$ cat src/rtl/msrh_conf_pkg.sv
// Core configuration constants shared by the msrh pipeline blocks.
package msrh_conf_pkg;
    localparam int DISP_SIZE = 2;
endpackage

$ cat src/rtl/msrh_pkg.sv
// Common msrh pipeline types: register references, issue payload, writeback wakeup.
package msrh_pkg;
    import msrh_conf_pkg::*;

    localparam int CMT_ID_W     = 4;
    localparam int RNID_W       = 6;
    localparam int TGT_BUS_SIZE = 2;

    typedef enum logic [1:0] {
        GPR = 2'd0,
        FPR = 2'd1
    } reg_t;

    typedef struct packed {
        logic              valid;
        reg_t              typ;
        logic [4:0]        regidx;
        logic [RNID_W-1:0] rnid;
        logic              ready;
    } reg_rd_issue_t;

    typedef struct packed {
        logic              valid;
        reg_t              typ;
        logic [4:0]        regidx;
        logic [RNID_W-1:0] rnid;
    } reg_wr_issue_t;

    typedef struct packed {
        logic                      valid;
        logic [31:0]               inst;
        logic [31:0]               pc_addr;
        logic [CMT_ID_W-1:0]       cmt_id;
        logic [DISP_SIZE-1:0]      grp_id;
        reg_rd_issue_t [1:0]       rd_regs;
        reg_wr_issue_t             wr_reg;
    } issue_t;

    typedef struct packed {
        logic              valid;
        logic [RNID_W-1:0] rd_rnid;
        reg_t              rd_type;
    } phy_wr_t;
endpackage

$ cat src/rtl/msrh_csu_sched_pkg.sv
// Types and helpers for the CSU serialising issue scheduler.
package msrh_csu_sched_pkg;

    typedef enum logic [1:0] {
        INVALID = 2'd0,
        WAIT    = 2'd1,
        ISSUED  = 2'd2
    } ent_state_t;

    typedef struct packed {
        msrh_pkg::issue_t issue;
        logic             rs1_ready;
    } csu_entry_t;

    // A writeback to physical register 0 never wakes anyone: rnid 0 is the hard zero.
    function automatic logic wakeup_hit(input msrh_pkg::reg_rd_issue_t rd,
                                        input msrh_pkg::phy_wr_t       wr);
        return wr.valid & (wr.rd_type == rd.typ) & (wr.rd_rnid == rd.rnid) &
               (rd.rnid != '0);
    endfunction
endpackage

$ cat src/rtl/msrh_csu_sched_entry.sv
// One CSU scheduler queue slot: holds the instruction and tracks rs1 readiness.
//
//  state   | meaning
//  --------+------------------------------------------------
//  INVALID | slot empty
//  WAIT    | enqueued, waiting for rs1 / commit order / pipe
//  ISSUED  | sent to the CSU pipe, waiting for ex3 done
module msrh_csu_sched_entry
    import msrh_csu_sched_pkg::*;
#(
    parameter int TGT_BUS_SIZE = msrh_pkg::TGT_BUS_SIZE
) (
    input  logic              i_clk,
    input  logic              i_reset_n,
    input  logic              i_flush,
    input  logic              i_load,
    input  msrh_pkg::issue_t  i_load_issue,
    input  msrh_pkg::phy_wr_t i_phy_wr [TGT_BUS_SIZE],
    input  logic              i_set_issued,
    input  logic              i_clear,
    output ent_state_t        o_state,
    output msrh_pkg::issue_t  o_issue,
    output logic              o_rs1_ready
);

    ent_state_t       state_q, state_d;
    csu_entry_t       entry_q, entry_d;
    logic             wake_load;
    logic             wake_cur;

    // Wakeup matching for both the incoming instruction and the stored one
    always_comb begin
        wake_load = 1'b0;
        wake_cur  = 1'b0;
        for (int b = 0; b < TGT_BUS_SIZE; b++) begin
            wake_load = wake_load | wakeup_hit(i_load_issue.rd_regs[0], i_phy_wr[b]);
            wake_cur  = wake_cur  | wakeup_hit(entry_q.issue.rd_regs[0], i_phy_wr[b]);
        end
    end

    // Same-cycle wakeup counts as ready so the op can issue on the following edge
    assign o_rs1_ready = entry_q.rs1_ready | wake_cur;
    assign o_state     = state_q;
    assign o_issue     = entry_q.issue;

    // Slot state transitions and payload capture
    always_comb begin
        state_d = state_q;
        entry_d = entry_q;
        if (i_flush) begin
            state_d           = INVALID;
            entry_d.rs1_ready = 1'b0;
        end else begin
            case (state_q)
                INVALID: begin
                    if (i_load) begin
                        state_d           = WAIT;
                        entry_d.issue     = i_load_issue;
                        entry_d.rs1_ready = ~i_load_issue.rd_regs[0].valid |
                                            i_load_issue.rd_regs[0].ready | wake_load;
                    end
                end
                WAIT: begin
                    entry_d.rs1_ready = o_rs1_ready;
                    if (i_set_issued) begin
                        state_d = ISSUED;
                    end
                end
                ISSUED: begin
                    if (i_clear) begin
                        state_d           = INVALID;
                        entry_d.rs1_ready = 1'b0;
                    end
                end
                default: begin
                    state_d           = INVALID;
                    entry_d.rs1_ready = 1'b0;
                end
            endcase
        end
    end

    // State and payload registers
    always_ff @(posedge i_clk or negedge i_reset_n) begin
        if (!i_reset_n) begin
            state_q <= INVALID;
            entry_q <= '0;
        end else begin
            state_q <= state_d;
            entry_q <= entry_d;
        end
    end

endmodule

$ cat src/rtl/msrh_csu_issue_sched.sv
// Serialising in-order issue scheduler in front of the CSU execution pipe.
// Only the head entry may issue, and only when it is the oldest uncommitted
// instruction with no other CSU op in flight.
module msrh_csu_issue_sched
    import msrh_csu_sched_pkg::*;
#(
    parameter int ENTRY_SIZE   = 4,
    parameter int TGT_BUS_SIZE = msrh_pkg::TGT_BUS_SIZE
) (
    input  logic                                 i_clk,
    input  logic                                 i_reset_n,
    input  logic                                 i_disp_valid,
    input  msrh_pkg::issue_t                     i_disp_issue,
    output logic                                 o_disp_ready,
    input  msrh_pkg::phy_wr_t                    i_phy_wr [TGT_BUS_SIZE],
    input  logic [msrh_pkg::CMT_ID_W-1:0]        i_rob_head_cmt_id,
    input  logic [msrh_conf_pkg::DISP_SIZE-1:0]  i_rob_head_grp_id,
    output msrh_pkg::issue_t                     o_rv0_issue,
    output logic [ENTRY_SIZE-1:0]                o_rv0_index,
    input  logic                                 i_done,
    input  logic [ENTRY_SIZE-1:0]                i_done_index_oh,
    input  logic                                 i_flush_valid,
    output logic                                 o_busy
);

    localparam int PTR_W = $clog2(ENTRY_SIZE);
    localparam int CNT_W = PTR_W + 1;

    logic [PTR_W-1:0]      head_q, head_d;
    logic [PTR_W-1:0]      tail_q, tail_d;
    logic [CNT_W-1:0]      count_q, count_d;
    logic                  inflight_q, inflight_d;
    logic                  busy_q, busy_d;
    msrh_pkg::issue_t      issue_q, issue_d;
    logic [ENTRY_SIZE-1:0] index_q, index_d;

    ent_state_t            ent_state [ENTRY_SIZE];
    msrh_pkg::issue_t      ent_issue [ENTRY_SIZE];
    logic [ENTRY_SIZE-1:0] ent_rs1_ready;
    logic [ENTRY_SIZE-1:0] ent_load;
    logic [ENTRY_SIZE-1:0] ent_set_issued;
    logic [ENTRY_SIZE-1:0] ent_clear;

    logic [ENTRY_SIZE-1:0] head_oh;
    ent_state_t            head_state;
    msrh_pkg::issue_t      head_issue;
    logic                  head_rs1_ready;
    logic                  disp_ready;
    logic                  enq_ok;
    logic                  issue_ok;
    logic                  done_ok;

    for (genvar i = 0; i < ENTRY_SIZE; i++) begin : g_entry
        msrh_csu_sched_entry #(
            .TGT_BUS_SIZE (TGT_BUS_SIZE)
        ) u_entry (
            .i_clk        (i_clk),
            .i_reset_n    (i_reset_n),
            .i_flush      (i_flush_valid),
            .i_load       (ent_load[i]),
            .i_load_issue (i_disp_issue),
            .i_phy_wr     (i_phy_wr),
            .i_set_issued (ent_set_issued[i]),
            .i_clear      (ent_clear[i]),
            .o_state      (ent_state[i]),
            .o_issue      (ent_issue[i]),
            .o_rs1_ready  (ent_rs1_ready[i])
        );
    end

    // Head selection and the enqueue / issue / done qualifiers; flush overrides all three
    always_comb begin
        head_oh         = '0;
        head_oh[head_q] = 1'b1;
        head_state      = ent_state[head_q];
        head_issue      = ent_issue[head_q];
        head_rs1_ready  = ent_rs1_ready[head_q];

        // Full is decided from the registered count only; a same-cycle done does not open a slot
        disp_ready = (count_q != CNT_W'(ENTRY_SIZE));
        enq_ok     = i_disp_valid & disp_ready & i_disp_issue.valid & ~i_flush_valid;
        issue_ok   = ~i_flush_valid & (head_state == WAIT) & head_rs1_ready & ~inflight_q &
                     (head_issue.cmt_id == i_rob_head_cmt_id) &
                     ((head_issue.grp_id & i_rob_head_grp_id) != '0);
        done_ok    = ~i_flush_valid & i_done & (i_done_index_oh == head_oh) &
                     (head_state == ISSUED);

        for (int i = 0; i < ENTRY_SIZE; i++) begin
            ent_load[i]       = enq_ok & (tail_q == PTR_W'(i));
            ent_set_issued[i] = issue_ok & head_oh[i];
            ent_clear[i]      = done_ok & head_oh[i];
        end
    end

    // Pointer, occupancy, in-flight and issue-output next state
    always_comb begin
        head_d     = head_q;
        tail_d     = tail_q;
        count_d    = count_q;
        inflight_d = inflight_q;
        issue_d    = '0;
        index_d    = '0;
        if (i_flush_valid) begin
            head_d     = '0;
            tail_d     = '0;
            count_d    = '0;
            inflight_d = 1'b0;
        end else begin
            if (enq_ok) begin
                tail_d = tail_q + PTR_W'(1);
            end
            if (done_ok) begin
                head_d = head_q + PTR_W'(1);
            end
            count_d = count_q + CNT_W'(enq_ok) - CNT_W'(done_ok);
            if (issue_ok) begin
                inflight_d    = 1'b1;
                issue_d       = head_issue;
                issue_d.valid = 1'b1;
                index_d       = head_oh;
            end else if (done_ok) begin
                inflight_d = 1'b0;
            end
        end
        busy_d = (count_d != '0);
    end

    // Control registers
    always_ff @(posedge i_clk or negedge i_reset_n) begin
        if (!i_reset_n) begin
            head_q     <= '0;
            tail_q     <= '0;
            count_q    <= '0;
            inflight_q <= 1'b0;
            busy_q     <= 1'b0;
            issue_q    <= '0;
            index_q    <= '0;
        end else begin
            head_q     <= head_d;
            tail_q     <= tail_d;
            count_q    <= count_d;
            inflight_q <= inflight_d;
            busy_q     <= busy_d;
            issue_q    <= issue_d;
            index_q    <= index_d;
        end
    end

    assign o_disp_ready = disp_ready;
    assign o_rv0_issue  = issue_q;
    assign o_rv0_index  = index_q;
    assign o_busy       = busy_q;

endmodule

$ cat config.mk
export PLATFORM = ihp-sg13g2
export DESIGN_NAME = msrh_csu_issue_sched
export DESIGN_NICKNAME = d
export VERILOG_FILES = /design/src/rtl/msrh_conf_pkg.sv /design/src/rtl/msrh_pkg.sv /design/src/rtl/msrh_csu_sched_pkg.sv /design/src/rtl/msrh_csu_sched_entry.sv /design/src/rtl/msrh_csu_issue_sched.sv
export SDC_FILE = /design/constraint.sdc
export NUM_CORES = 1
export LEC_CHECK = 0
export BUFFER_PORTS_ARGS = -buffer_cell sg13g2_buf_2
export CAP_MARGIN = 20
export CORE_MARGIN = 22
export CORE_UTILIZATION = 38
export CTS_CLUSTER_DIAMETER = 150
export DETAILED_ROUTE_END_ITERATION = 8
export MAX_ROUTING_LAYER = Metal4
export PLACE_DENSITY = 0.56
export SYNTH_ARGS = -nofsm -noshare
export SYNTH_HDL_FRONTEND = slang
export SYNTH_SLANG_ARGS = --single-unit
$ cat constraint.sdc
create_clock -name i_clk -period 1.8 [get_ports i_clk]
set_input_delay 0 -clock i_clk [delete_from_list [all_inputs] [get_ports i_clk]]
set_output_delay 0 -clock i_clk [all_outputs]
set_load 0.005 [all_outputs]
# Yosys cells after proc, flatten, opt, wreduce, memory -nomap -nowiden
# Index checks and enable logic that the tools add are counted.
# totals
reg_bits	600
# classes
n_addsub	4
order_cmp	3
eq_ne	48
n_mux	58
n_bitwise	69
n_reduce_logical	28
# ops
op	n
$bmux 115 s2	1
$mux 115	2
$mux 114	2
$eq 6x6->1	10
$and 1x1->1	53
$mux 2	22
$ne 3x2->1 const B	12
$reduce_bool 6->1	5
$pmux 2 s3	4
$reduce_and 3->1	8
$eq 2x2->1	10
$mux 1	17
$eq 2x2->1 const B	7
$eq 2x1->1 const B	6
$pmux 1 s3	4
$or 1x1->1	11
$logic_not 2->1	5
$eq 4x4->1	2
$mux 4	2
$reduce_and 2->1	4
$reduce_bool 2->1	3
$reduce_bool 3->1	2
$add 2x1->2 const B	2
$bmux 2 s2	1
13 further kinds	15

# Depth between registers and ports, before layout
# Gate-level depths: netlist of run 1.
# depth
word_depth	16
ltp_mapped	13
depth_no_buf	8

# Cells and area by module
# From an unflattened synthesis of run 1, not the netlist that was laid out.
# unflattened
hier_cells	2221
hier_area_um2	52729.8
# modules_own_cells
module	n_inst	cells_per_inst	area_per_inst_um2
msrh_csu_sched_entry (g_entry[0].u_entry ...)	3	434	9930.2
msrh_csu_issue_sched	1	486	13156.1
msrh_csu_sched_entry (g_entry[3].u_entry)	1	433	9783.2

# Worst setup path after synthesis of run 1
# OpenSTA, ideal clock, no wires.
# synth_path
path_type	reg-to-reg
startpoint	register head_q[0]
endpoint	register issue_q (netlist bit o_rv0_issue[100])
t_arrival_ps	1378
setup_slack_ps	306
path_stages_with_launch	14
cell_sequence	dfrbpq_1 buf_8 buf_16 mux4_1 nand2b_1 nor4_2 and2_2 inv_2 a21o_1 buf_8 inv_16 buf_16 buf_16 and2_1
# synth_rtl
element	line	rtl
start, declared	msrh_csu_issue_sched.sv:29	logic [PTR_W-1:0] head_q, head_d;
start signal, assigned	msrh_csu_issue_sched.sv:131	head_q <= '0;
start signal, assigned	msrh_csu_issue_sched.sv:139	head_q <= head_d;
end signal, assigned	msrh_csu_issue_sched.sv:144	issue_q <= issue_d;
end, declared	msrh_csu_issue_sched.sv:34	msrh_pkg::issue_t issue_q, issue_d;

==> results.ini, run 1 <==
[status]
status = finished, violations left
violations = fanout limit

[timing]
finalHoldWorstSlack_ns = 0.0988
tightest_slew_ns = 0.421
skew_ns = 0.00810
finalSetupViolations = 0
timing.final.crit_period_ns = 1.71
finalHoldViolCount = 0
drv_fanout = 1
fmax_mhz = 586
fin_crit_sh_pct = 94.9
slew_viol_final = 0
max_slew_margin_pct = 83.2

[setup_path]
critPathBufInv = 6
worst_ep_arrival_time_ns = 1.93
critical_path_peak_fanout = 8
crit_family = buffers and inverters
startpoint_type = flop
worst_setup_path_end_kind = flop
slowest_stage = mux4_1
cpMostUsedCell = buf_2
critPathMaxStageDelay_ns = 0.24
cp.required_ns = 2.02
cp_cell_sequence = buf_8, buf_2, mux4_1, xor2_1, nor4_2, and2_2, inv_2, a21o_2, inv_16, buf_2, buf_2, and2_1
crit_type = flop to flop

[clock_tree]
cts_max_level = 4
cts_buffers = 92
clock_latency_ns = 0.34
path_clk_slew_ns = 0.02
clock_path_buffers = 3
cts_tree = built
cts-root-buf = buf_16
cts.sinks = 596

[global_routing]
grt_pass1_wl_mm = 142
track_usage_pct = 10.6
grt_max_degree = 17
grt_overflow = 0
grt_antenna_before_repair = 1
grt_pass1_vias = 17800

[floorplanning]
well_tap_count = 0
core-area_um2 = 127000
die_h_um = 403
io_pins = 269
die_w_um = 403
start_util_pct = 38.5
die_area_um2 = 162000
rows = 94

[synthesis]
synth.largest_area_cell = dfrbpq_1
ys_ff_latch = 596
synthTopCellsByCount = dfrbpq_1 (596), mux2_1 (458), mux4_1 (117)
yosysMostFrequentCell = dfrbpq_1
synth_area_leaders = dfrbpq_1 (60%), mux2_1 (17%), mux4_1 (9.1%), buf_8 (2.8%), and2_1 (2.1%)
netlist.area_leader.share_pct = 59.6
syn_avg_cell_area_um2 = 28.3
syn_nets = 1882
synth_area_um2 = 49000
synthFlopType = dfrbpq_1
synth_cell_type_count = 38
synthCells = 1734
ys_seq_area_share_pct = 59.6
yosys_warnings = 1

[power]
p_total_uw = 33900
power-per-cell-area_nw_per_um2 = 584
p_leak_uw = 4.83
peakVddDrop_v = 0.00860

[placement]
dp_hpwl_mm = 72.0
port_buffers = 268
gp_congestion = 0.615

[cells_and_area]
drive_gt1_share_pct = 21.8
area_growth_syn_to_layout_pct = 18.5
fillers = 6885
fin_nets = 2486

[detailed_routing]
wl_per_cell_um = 40.9
dr.pass1.iters = 6
wl_mm = 96.0
vias = 15400
drt_iter0_drc = 473
antenna_left = 0
drc = 0
viasPerCell = 6.58

[worst_hold_path]
hp-class = input pin to flop

[flow_run]
maxCapViolations = 0

layer usage:
layer,GRT usage [%],routed length (um)
Metal2,18.5,52100
Metal3,12.6,43400
Metal4,0.0183,477
Metal5,-,0
tightest hold or removal path, cell delays in order:
cell,delay [ns]
buf_2,0.06
nand3b_1,0.06
a21oi_2,0.06
nand2_2,0.05
nor2_1,0.06
o21ai_1,0.09
nor2_1,0.03
per-stage QoR:
stage | area, um^2 | setup slack [ns] | instances | util [%] | TNS (ns)
final | 58100 | 0.0924 | 2344 | 45.6 | 0
after global routing | 58100 | -0.00171 | 2344 | 45.6 | -0.00171
after CTS | 57800 | 0.0146 | 2331 | 45.4 | 0
after detailed placement | 51500 | -0.0324 | 2114 | 40.4 | -0.314
after global placement | 51500 | 0.00412 | 2114 | 40.4 | 0
after floorplan | 49000 | 0.306 | 1734 | - | 0
cell type report:
| class | instances | area [um^2] | share of cell area, % |
|---|---|---|---|
| sequential | 596 | 29200 | 50.3 |
| multi-input combinational | 956 | 17000 | 29.2 |
| timing repair buffer | 675 | 7310 | 12.6 |
| clock buffer | 98 | 4420 | 7.62 |
| inverter | 17 | 127 | 0.219 |
| clock inverter | 1 | 5.44 | 0.00938 |
| antenna | 1 | 5.44 | 0.00938 |
flip-flops by register name, summed over array words and instances, names as in the netlist:
signal and cells:
inflight_q 1, o_busy 1, g_entry.u_entry.entry_q 4, o_rv0_issue 115
g_entry.u_entry.o_state 8, o_rv0_index 4, g_entry.u_entry.o_issue 456, tail_q 2
head_q 2, count_q 3
worst paths after layout:
check,from,end,slack (ns),cells after the start
max,head_q[0],o_rv0_issue[18],0.09,12
min,i_disp_issue[114],g_entry[1].u_entry.o_state[0],0.1,7
max reg2reg,head_q[0],o_rv0_issue[18],0.09,12
min reg2reg,g_entry[1].u_entry.o_issue[14],g_entry[1].u_entry.o_issue[14],0.29,2
max in group asynchronous,i_reset_n,o_rv0_issue[98],1.09,4
min in group asynchronous,i_reset_n,g_entry[3].u_entry.o_issue[0],0.13,2
cells by family (layout without fill, tap and decap cells):
group / after synthesis / in the layout / share of synthesized area, %
AO/OA/AOI/OAI: 45 / 45 / 1.01
XOR/XNOR: 85 / 85 / 2.52
buffers and inverters: 182 / 791 / 5.82
flip-flops: 596 / 596 / 59.6
multiplexers: 575 / 575 / 26.1
other: 0 / 1 / 0
AND/OR/NAND/NOR: 251 / 251 / 5.02
where the power goes:
group          internal [uW]  switching, uW
clock network           7860           3960
logic                   1430            825
registers              19400            437
total                  28700           5220
cells in the final DEF, fill, tap and decap left out, types with 9 or more instances in the layout:
master         Yosys  routed
nor4_2            14      15
buf_4             25      23
dlygate4sd3_1      0     118
inv_1             13      14
dfrbpq_1         596     593
a21oi_1           11      11
and2_1           116     116
mux2_1           458     458
buf_2             31     328
nand4_1            9       9
mux4_1           117     117
o21ai_1           12      12
xnor2_1           27      27
nand2_1           20      20
xor2_1            58      58
buf_8             58      25
buf_1             42     177
or2_1             10      10
nand3_1           13      13
nor2_1            25      25
buf_16             9     102
timing repair:
item	CTS	global route
hold buffers	118	0
setup buffers	0	12
gates resized for setup	1	17
pin swaps	0	5
gates cloned	0	0
hold endpoints to repair	462	0
setup endpoints to repair	12	146
(Power assumes the default switching activity.)
==> run 2, diff against run 1 <==
- PLACE_DENSITY: 0.56 -> 0.55
- SYNTH_HIERARCHICAL: not set -> 1
==> run 2 against run 1 <==
The flow finishes with violations (fanout limit, setup timing). Wire length is 7.8% higher. Via count rose by 7.7%. Fmax shrank 20%. Critical endpoint is now o_rv0_issue[86].
==> results.ini, run 2 <==
[detailed_routing]
wl_per_cell_um = 40.2  ; -1.8%
routedLengthmetal2_mm = 54.7  ; +5.0%
wl_mm = 103  ; +7.8%
dr_wl_metal4_mm = 1.35  ; +180%
viasPerCell = 6.46  ; -1.9%
wl_metal3_mm = 47.4  ; +9.3%
vias = 16600  ; +7.7%
drc = 0  ; unchanged
drt_iter0_drc = 672  ; +42%
antenna_left = 0  ; unchanged
dr.pass1.iters = 4  ; -2

[global_routing]
track_usage_pct = 10.6  ; +0.024 points
grt_antenna_before_repair = 0  ; -1
grt_overflow = 0  ; unchanged
grt_pass1_wl_mm = 152  ; +7.2%
grt_max_degree = 17  ; unchanged
grt_pass1_vias = 19000  ; +6.4%

[worst_hold_path]
hp-class = input pin to asynchronous set/reset pin

[floorplanning]
die_h_um = 415  ; +3.1%
io_pins = 269  ; unchanged
well_tap_count = 0  ; unchanged
core-area_um2 = 137000  ; +7.9%
die_area_um2 = 173000  ; +6.2%
start_util_pct = 38.1  ; -0.32 points
die_w_um = 415  ; +3.1%
rows = 98  ; +4.3%

[synthesis]
syn_avg_cell_area_um2 = 23.7  ; -16%
yosys_warnings = 7  ; +6
synth_area_um2 = 52400  ; +7.0%
syn_nets = 2357  ; +25%
synthCells = 2209  ; +27%

[clock_tree]
cts-root-buf = buf_16
cts_tree = built
clock_latency_ns = 0.35  ; about the same
cts_buffers = 92  ; unchanged
path_clk_slew_ns = 0.02  ; about the same
cts.sinks = 596  ; unchanged
clock_path_buffers = 3  ; unchanged
cts_max_level = 4  ; unchanged

[power]
p_leak_uw = 5.29  ; +9.5%
clkPwrFrac_pct = 34.4  ; -0.5 points
power-per-cell-area_nw_per_um2 = 563  ; -3.5%
sw_frac_of_total_pct = 15.5  ; +0.078 points
power_switching_uw = 5330  ; +2.0%
power_frac_seq_pct = 57.6  ; -0.9 points
comb_power_share_pct = 8.1  ; +1.5 points
internal_power_uw = 29100  ; +1.4%
peakVddDrop_v = 0.0145  ; +69%
p_total_uw = 34400  ; +1.5%

[cells_and_area]
fillers = 7629  ; +11%
finish.utilization_pct = 44.4  ; -1.1 points
final_cell_mix = dfrbpq_1 (590), mux2_1 (468), buf_2 (324), buf_1 (282), mux4_1 (117)
area_growth_syn_to_layout_pct = 16.5
antenna_cells = 0  ; -1
largest_reg_flops = 456  ; unchanged
finalNonFillerCells = 2573  ; +9.8%
fin_nets = 2717  ; +9.3%
final_common_cell = dfrbpq_1
drive_gt1_share_pct = 23.2  ; +1.4 points

[setup_path]
cp_cell_sequence = xnor2_1, nand4_1, nor4_1, a22oi_1, nand2b_1, mux4_1, nand3_1, or4_1, buf_4, buf_8, buf_1, buf_8, buf_8, buf_8, nor2b_1
r2r_end = o_rv0_issue[86]
critPathBufInv = 6  ; unchanged
ff2ff_setup_slack_ns = -0.32  ; -0.42 ns
worst_ep_arrival_time_ns = 2.35  ; +0.42 ns
crit_type = flop to flop
crit_family = simple AND/OR/NAND/NOR gates
cpMostUsedCell = buf_8
r2r-start = g_entry[1].u_entry/o_issue[16]
critPathMaxStageDelay_ns = 0.25  ; about the same
worst_setup_path_end_kind = flop
critical_path_peak_fanout = 8  ; unchanged
startpoint_type = flop
slowest_stage = or4_1
cp.required_ns = 2.03  ; about the same
r2r_cells = 15  ; +3

[placement]
dp_hpwl_mm = 77.8  ; +8.1%
gp_congestion = 0.654  ; +6.3%
port_buffers = 268  ; unchanged
place_inst = 2343  ; +11%

[timing]
skew_ns = 0.0313  ; +0.0232 ns
max_slew_margin_pct = 82.9  ; -0.34 points
tightest_slew_ns = 0.430  ; +0.00849 ns
rsz0062_at_grt = true
slew_viol_final = 0  ; unchanged
finalSetupViolations = 127  ; +127
fmax_mhz = 471  ; -20%
fin_crit_sh_pct = 118  ; +23 points
fin_ws_ns = -0.323  ; -0.416 ns
timing.final.crit_period_ns = 2.12  ; +0.416 ns
drv_fanout = 1  ; unchanged
finalHoldViolCount = 0  ; unchanged

[status]
violations = fanout limit, setup timing
status = finished, violations left

[flow_run]
maxCapViolations = 0  ; unchanged

==> run 2: how the worst max path moves through the flow <==
stage                     cells after the start                            end  slack, ns                            from
final                                        15                o_rv0_issue[86]      -0.32  g_entry[1].u_entry/o_issue[16]
after global routing                         14  g_entry[3].u_entry/o_state[1]      -0.40  g_entry[1].u_entry/o_issue[27]
after CTS                                    13  g_entry[3].u_entry/o_state[1]      -0.24  g_entry[1].u_entry/o_issue[16]
after detailed placement                     14  g_entry[1].u_entry/o_state[0]      -0.27  g_entry[3].u_entry/o_issue[15]
after global placement                       15  g_entry[1].u_entry/o_state[0]      -0.22  g_entry[3].u_entry/o_issue[18]
after floorplan                              14  g_entry[1].u_entry/o_state[1]      0.006  g_entry[3].u_entry/o_issue[18]
==> run 2: area by class of cell <==
type / count / area (um^2) / area share [%]
inverter: 21 / 125 / 0.205
timing repair buffer: 818 / 9130 / 14.9
clock buffer: 97 / 4400 / 7.20
clock inverter: 1 / 10.9 / 0.0178
multi-input combinational: 1040 / 18200 / 29.8
sequential: 596 / 29200 / 47.8
==> run 2: power by group through the flow <==
stage	clock [uW]	combinational [uW]	sequential [uW]
6_report	11800	2770	19800
5_1_grt	12400	2970	19900
4_1_cts	12000	2760	19800
3_5_place_dp	0	2560	20000
3_3_place_gp	0	2550	19900
2_1_floorplan	0	2110	19800
==> run 2: layer usage <==
metal | share of wire, % | vias up | GRT usage, %
Metal1 | - | 8593 | -
Metal2 | 53 | 7920 | 18.3
Metal3 | 46 | 107 | 12.8
Metal4 | 1.3 | 0 | 0.144
Metal5 | 0 | - | -
==> run 2: worst register-to-register path, stage delays in order, from the launching register on <==
cell and delay [ns]:
dfrbpq_2 0.20, xnor2_1 0.10, nand4_1 0.16, nor4_1 0.14
a22oi_1 0.19, nand2b_1 0.08, mux4_1 0.18, nand3_1 0.10
or4_1 0.25, buf_4 0.10, buf_8 0.07, buf_1 0.11
buf_8 0.12, buf_8 0.09, buf_8 0.08, nor2b_1 0.05
==> run 2: what timing repair did <==
item / CTS / global route
setup buffers: 11 / 22
hold endpoints to repair: 434 / 0
hold buffers: 110 / 0
resized for setup: 81 / 70
pin swaps: 3 / 10
setup endpoints to repair: 126 / 138
==> run 2: per-stage QoR <==
| stage | setup slack [ns] | hold WS, ns | setup TNS, ns | instance area (um^2) |
|---|---|---|---|---|
| 6_report | -0.323 | 0.0855 | -26.77 | 61100 |
| 5_1_grt | -0.404 | 0.0201 | -39.53 | 61100 |
| 4_1_cts | -0.240 | 0.0121 | -15.14 | 60700 |
| 3_5_place_dp | -0.267 | 0.216 | -18.80 | 53800 |
| 3_3_place_gp | -0.216 | 0.216 | -10.41 | 53800 |
| 2_1_floorplan | 0.00604 | 0.0527 | 0 | 52400 |
==> run 3, diff against run 2 <==
- PLACE_DENSITY: 0.55 -> 0.57
- clock period: 1.8 -> 1.9 ns (I/O delays scaled with it)
==> run 3 against run 2 <==
The flow still finishes with violations (fanout limit, setup timing). Clock skew shrank 0.014 ns. Global-route usage down 0.065 points. Clock power fell by 3%. Critical path depth is 1 lower. Setup slack improved by 0.26 ns. First-iteration DRC count down 19%. Via count decreased by 0.58%. Sequential share of layout area grew 1.1 points. Die area stayed put. Largest power group unchanged. Total power shrank 4.9%.
==> results.ini, run 3 (synthesis gave the netlist of run 2 again) <==
[status]
status = finished, violations left
violations = fanout limit, setup timing

[placement]
port_buffers = 268  ; unchanged
pre_cts_slack_ns = -0.144  ; +0.123 ns
dp_hpwl_mm = 77.1  ; -0.91%
place_inst = 2286  ; -2.4%
gp_congestion = 0.652  ; -0.37%

[timing]
timing.final.crit_period_ns = 1.97  ; -0.158 ns
drv_fanout = 1  ; unchanged
fin_crit_sh_pct = 103  ; -15 points
fin_ws_ns = -0.0655  ; +0.258 ns
slew_viol_final = 0  ; unchanged
rsz0062_at_grt = true
tightest_slew_ns = 0.423  ; -0.00626 ns
finalHoldViolCount = 0  ; unchanged
finalSetupTns_ns = -1.06  ; +25.71 ns
max_slew_margin_pct = 83.1  ; +0.25 points
finalSetupViolations = 26  ; -80%
skew_ns = 0.0175  ; -0.0138 ns
fmax_mhz = 509  ; +8.0%

[floorplanning]
die_area_um2 = 173000  ; unchanged
core-area_um2 = 137000  ; unchanged
die_h_um = 415  ; unchanged
start_util_pct = 38.1  ; unchanged
die_w_um = 415  ; unchanged
rows = 98  ; unchanged
io_pins = 269  ; unchanged
well_tap_count = 0  ; unchanged

[setup_path]
r2r_end = g_entry[3].u_entry/o_state[1]
crit_type = flop to flop
critical_path_peak_fanout = 5  ; -3
slowest_stage = dfrbpq_2
critPathMaxStageDelay_ns = 0.20  ; -0.05 ns
critPathBufInv = 3  ; -3
worst_ep_arrival_time_ns = 2.17  ; -0.18 ns
r2r-start = g_entry[0].u_entry/o_issue[20]
cp_cell_sequence = xnor2_1, nand4_1, nor4_1, a22oi_1, nand2b_1, mux4_1, nand3_1, or4_1, buf_4, buf_8, inv_4, and3_1, nand3b_1, a21oi_1
path_depth = 14  ; -1
worst_setup_path_end_kind = flop
startpoint_type = flop
crit_family = simple AND/OR/NAND/NOR gates
cp.required_ns = 2.11  ; +0.08 ns
ff2ff_setup_slack_ns = -0.07  ; +0.26 ns
r2r_cells = 14  ; -1

[worst_hold_path]
hp-class = input pin to flop
hold_depth = 3
hold_start = i_flush_valid
holdPathEnd = g_entry[0].u_entry/o_state[1]

[global_routing]
grt_max_degree = 17  ; unchanged
grt_antenna_before_repair = 2  ; +2
grt_most_used_layer = Metal2
grt_pass1_vias = 18900  ; -0.45%
grt_pass1_wl_mm = 151  ; -0.63%
metal2_usage_pct = 17.9  ; -0.39 points
grt_overflow = 0  ; unchanged
track_usage_pct = 10.5  ; -0.065 points
metal3_usage_pct = 13.0  ; +0.21 points
use_metal4_pct = 0.0536  ; -0.090 points

[clock_tree]
cts_tree = built
cts.sinks = 596  ; unchanged
cts_buffers = 93  ; +1.1%
path_clk_slew_ns = 0.03  ; about the same
cts-root-buf = buf_16
clock_latency_ns = 0.35  ; about the same
cts_max_level = 4  ; unchanged
clock_path_buffers = 3  ; unchanged

[cells_and_area]
largest_reg_flops = 456  ; unchanged
final_cell_mix = dfrbpq_1 (592), mux2_1 (468), buf_2 (314), buf_1 (268), mux4_1 (117)
drive_gt1_share_pct = 20.4  ; -2.7 points
final_common_cell = dfrbpq_1
area_growth_syn_to_layout_pct = 14.0
finalNonFillerCells = 2512  ; -2.4%
antenna_cells = 0  ; unchanged
fin_nets = 2654  ; -2.3%

[detailed_routing]
drt_iter0_drc = 542  ; -19%
wl_mm = 102  ; -1.3%
dr.pass1.iters = 5  ; +1
drc = 0  ; unchanged
antenna_left = 0  ; unchanged
viasPerCell = 6.58  ; +1.8%
wl_per_cell_um = 40.6  ; +1.1%
vias = 16500  ; -0.58%

[power]
power-per-cell-area_nw_per_um2 = 547  ; -2.8%
p_leak_uw = 5.36  ; +1.5%
peakVddDrop_v = 0.00688  ; -53%

[flow_run]
maxCapViolations = 0  ; unchanged

run 3: cell count changes in the layout (fill, tap and decap cells not counted), sizes merged:
cell         delta
buf            -65
dlygate4sd3     +4
run 3: routing by layer:
metal,wire (um),vias to the layer above
Metal1,-,8452
Metal2,52900,7904
Metal3,47900,168
Metal4,1280,0
Metal5,0,-
run 3: area by class of cell:
type	instances	area (um^2)
Clock inverter	1	5.44
Timing Repair Buffer	754	7820
Multi-Input combinational cell	1040	18100
Inverter	21	120
Sequential cell	596	29200
Fill cell	7621	77700
Clock buffer	100	4490
run 3: power by group:
group	switching, uW	internal, uW	total (uW)
Combinational	874	1690	2570
Sequential	375	18400	18800
Clock	3800	7560	11400
Total	5050	27700	32700
run 3: how the worst max path moves through the flow:
stage | slack (ns) | startpoint | to
final | -0.07 | g_entry[0].u_entry/o_issue[20] | g_entry[3].u_entry/o_state[1]
after global routing | -0.24 | g_entry[0].u_entry/o_issue[20] | g_entry[1].u_entry/o_state[1]
after CTS | -0.08 | g_entry[0].u_entry/o_issue[20] | g_entry[3].u_entry/o_state[1]
after detailed placement | -0.14 | g_entry[0].u_entry/o_issue[16] | g_entry[0].u_entry/o_state[1]
after global placement | -0.1 | g_entry[0].u_entry/o_issue[20] | g_entry[1].u_entry/o_state[0]
after floorplan | 0.11 | g_entry[3].u_entry/o_issue[18] | g_entry[1].u_entry/o_state[1]
run 3: stage by stage:
step,utilization (%),cell area (um^2),power (uW),hold WS (ns)
2_1_floorplan,-,52400,20800,0.0527
3_3_place_gp,38.5,52900,21200,0.215
3_5_place_dp,38.5,52900,21300,0.219
4_1_cts,43.3,59600,32800,0.00972
5_1_grt,43.5,59800,33600,0.0223
6_report,43.5,59800,32700,0.0691
run 3: what timing repair did:
item / 4_1_cts / 5_1_grt
gates cloned: 0 / 0
hold buffers: 114 / 0
setup buffers: 4 / 7
pin swaps: 6 / 4
resized for setup: 30 / 28
hold endpoints to repair: 436 / 0
setup endpoints to repair: 115 / 137
run 3: tightest hold or removal path, delay by kind of cell:
| family | cells | cell delay (ns) |
|---|---|---|
| and+or+nand+nor | 1 | 0.07 |
| buffers and inverters | 2 | 0.31 |
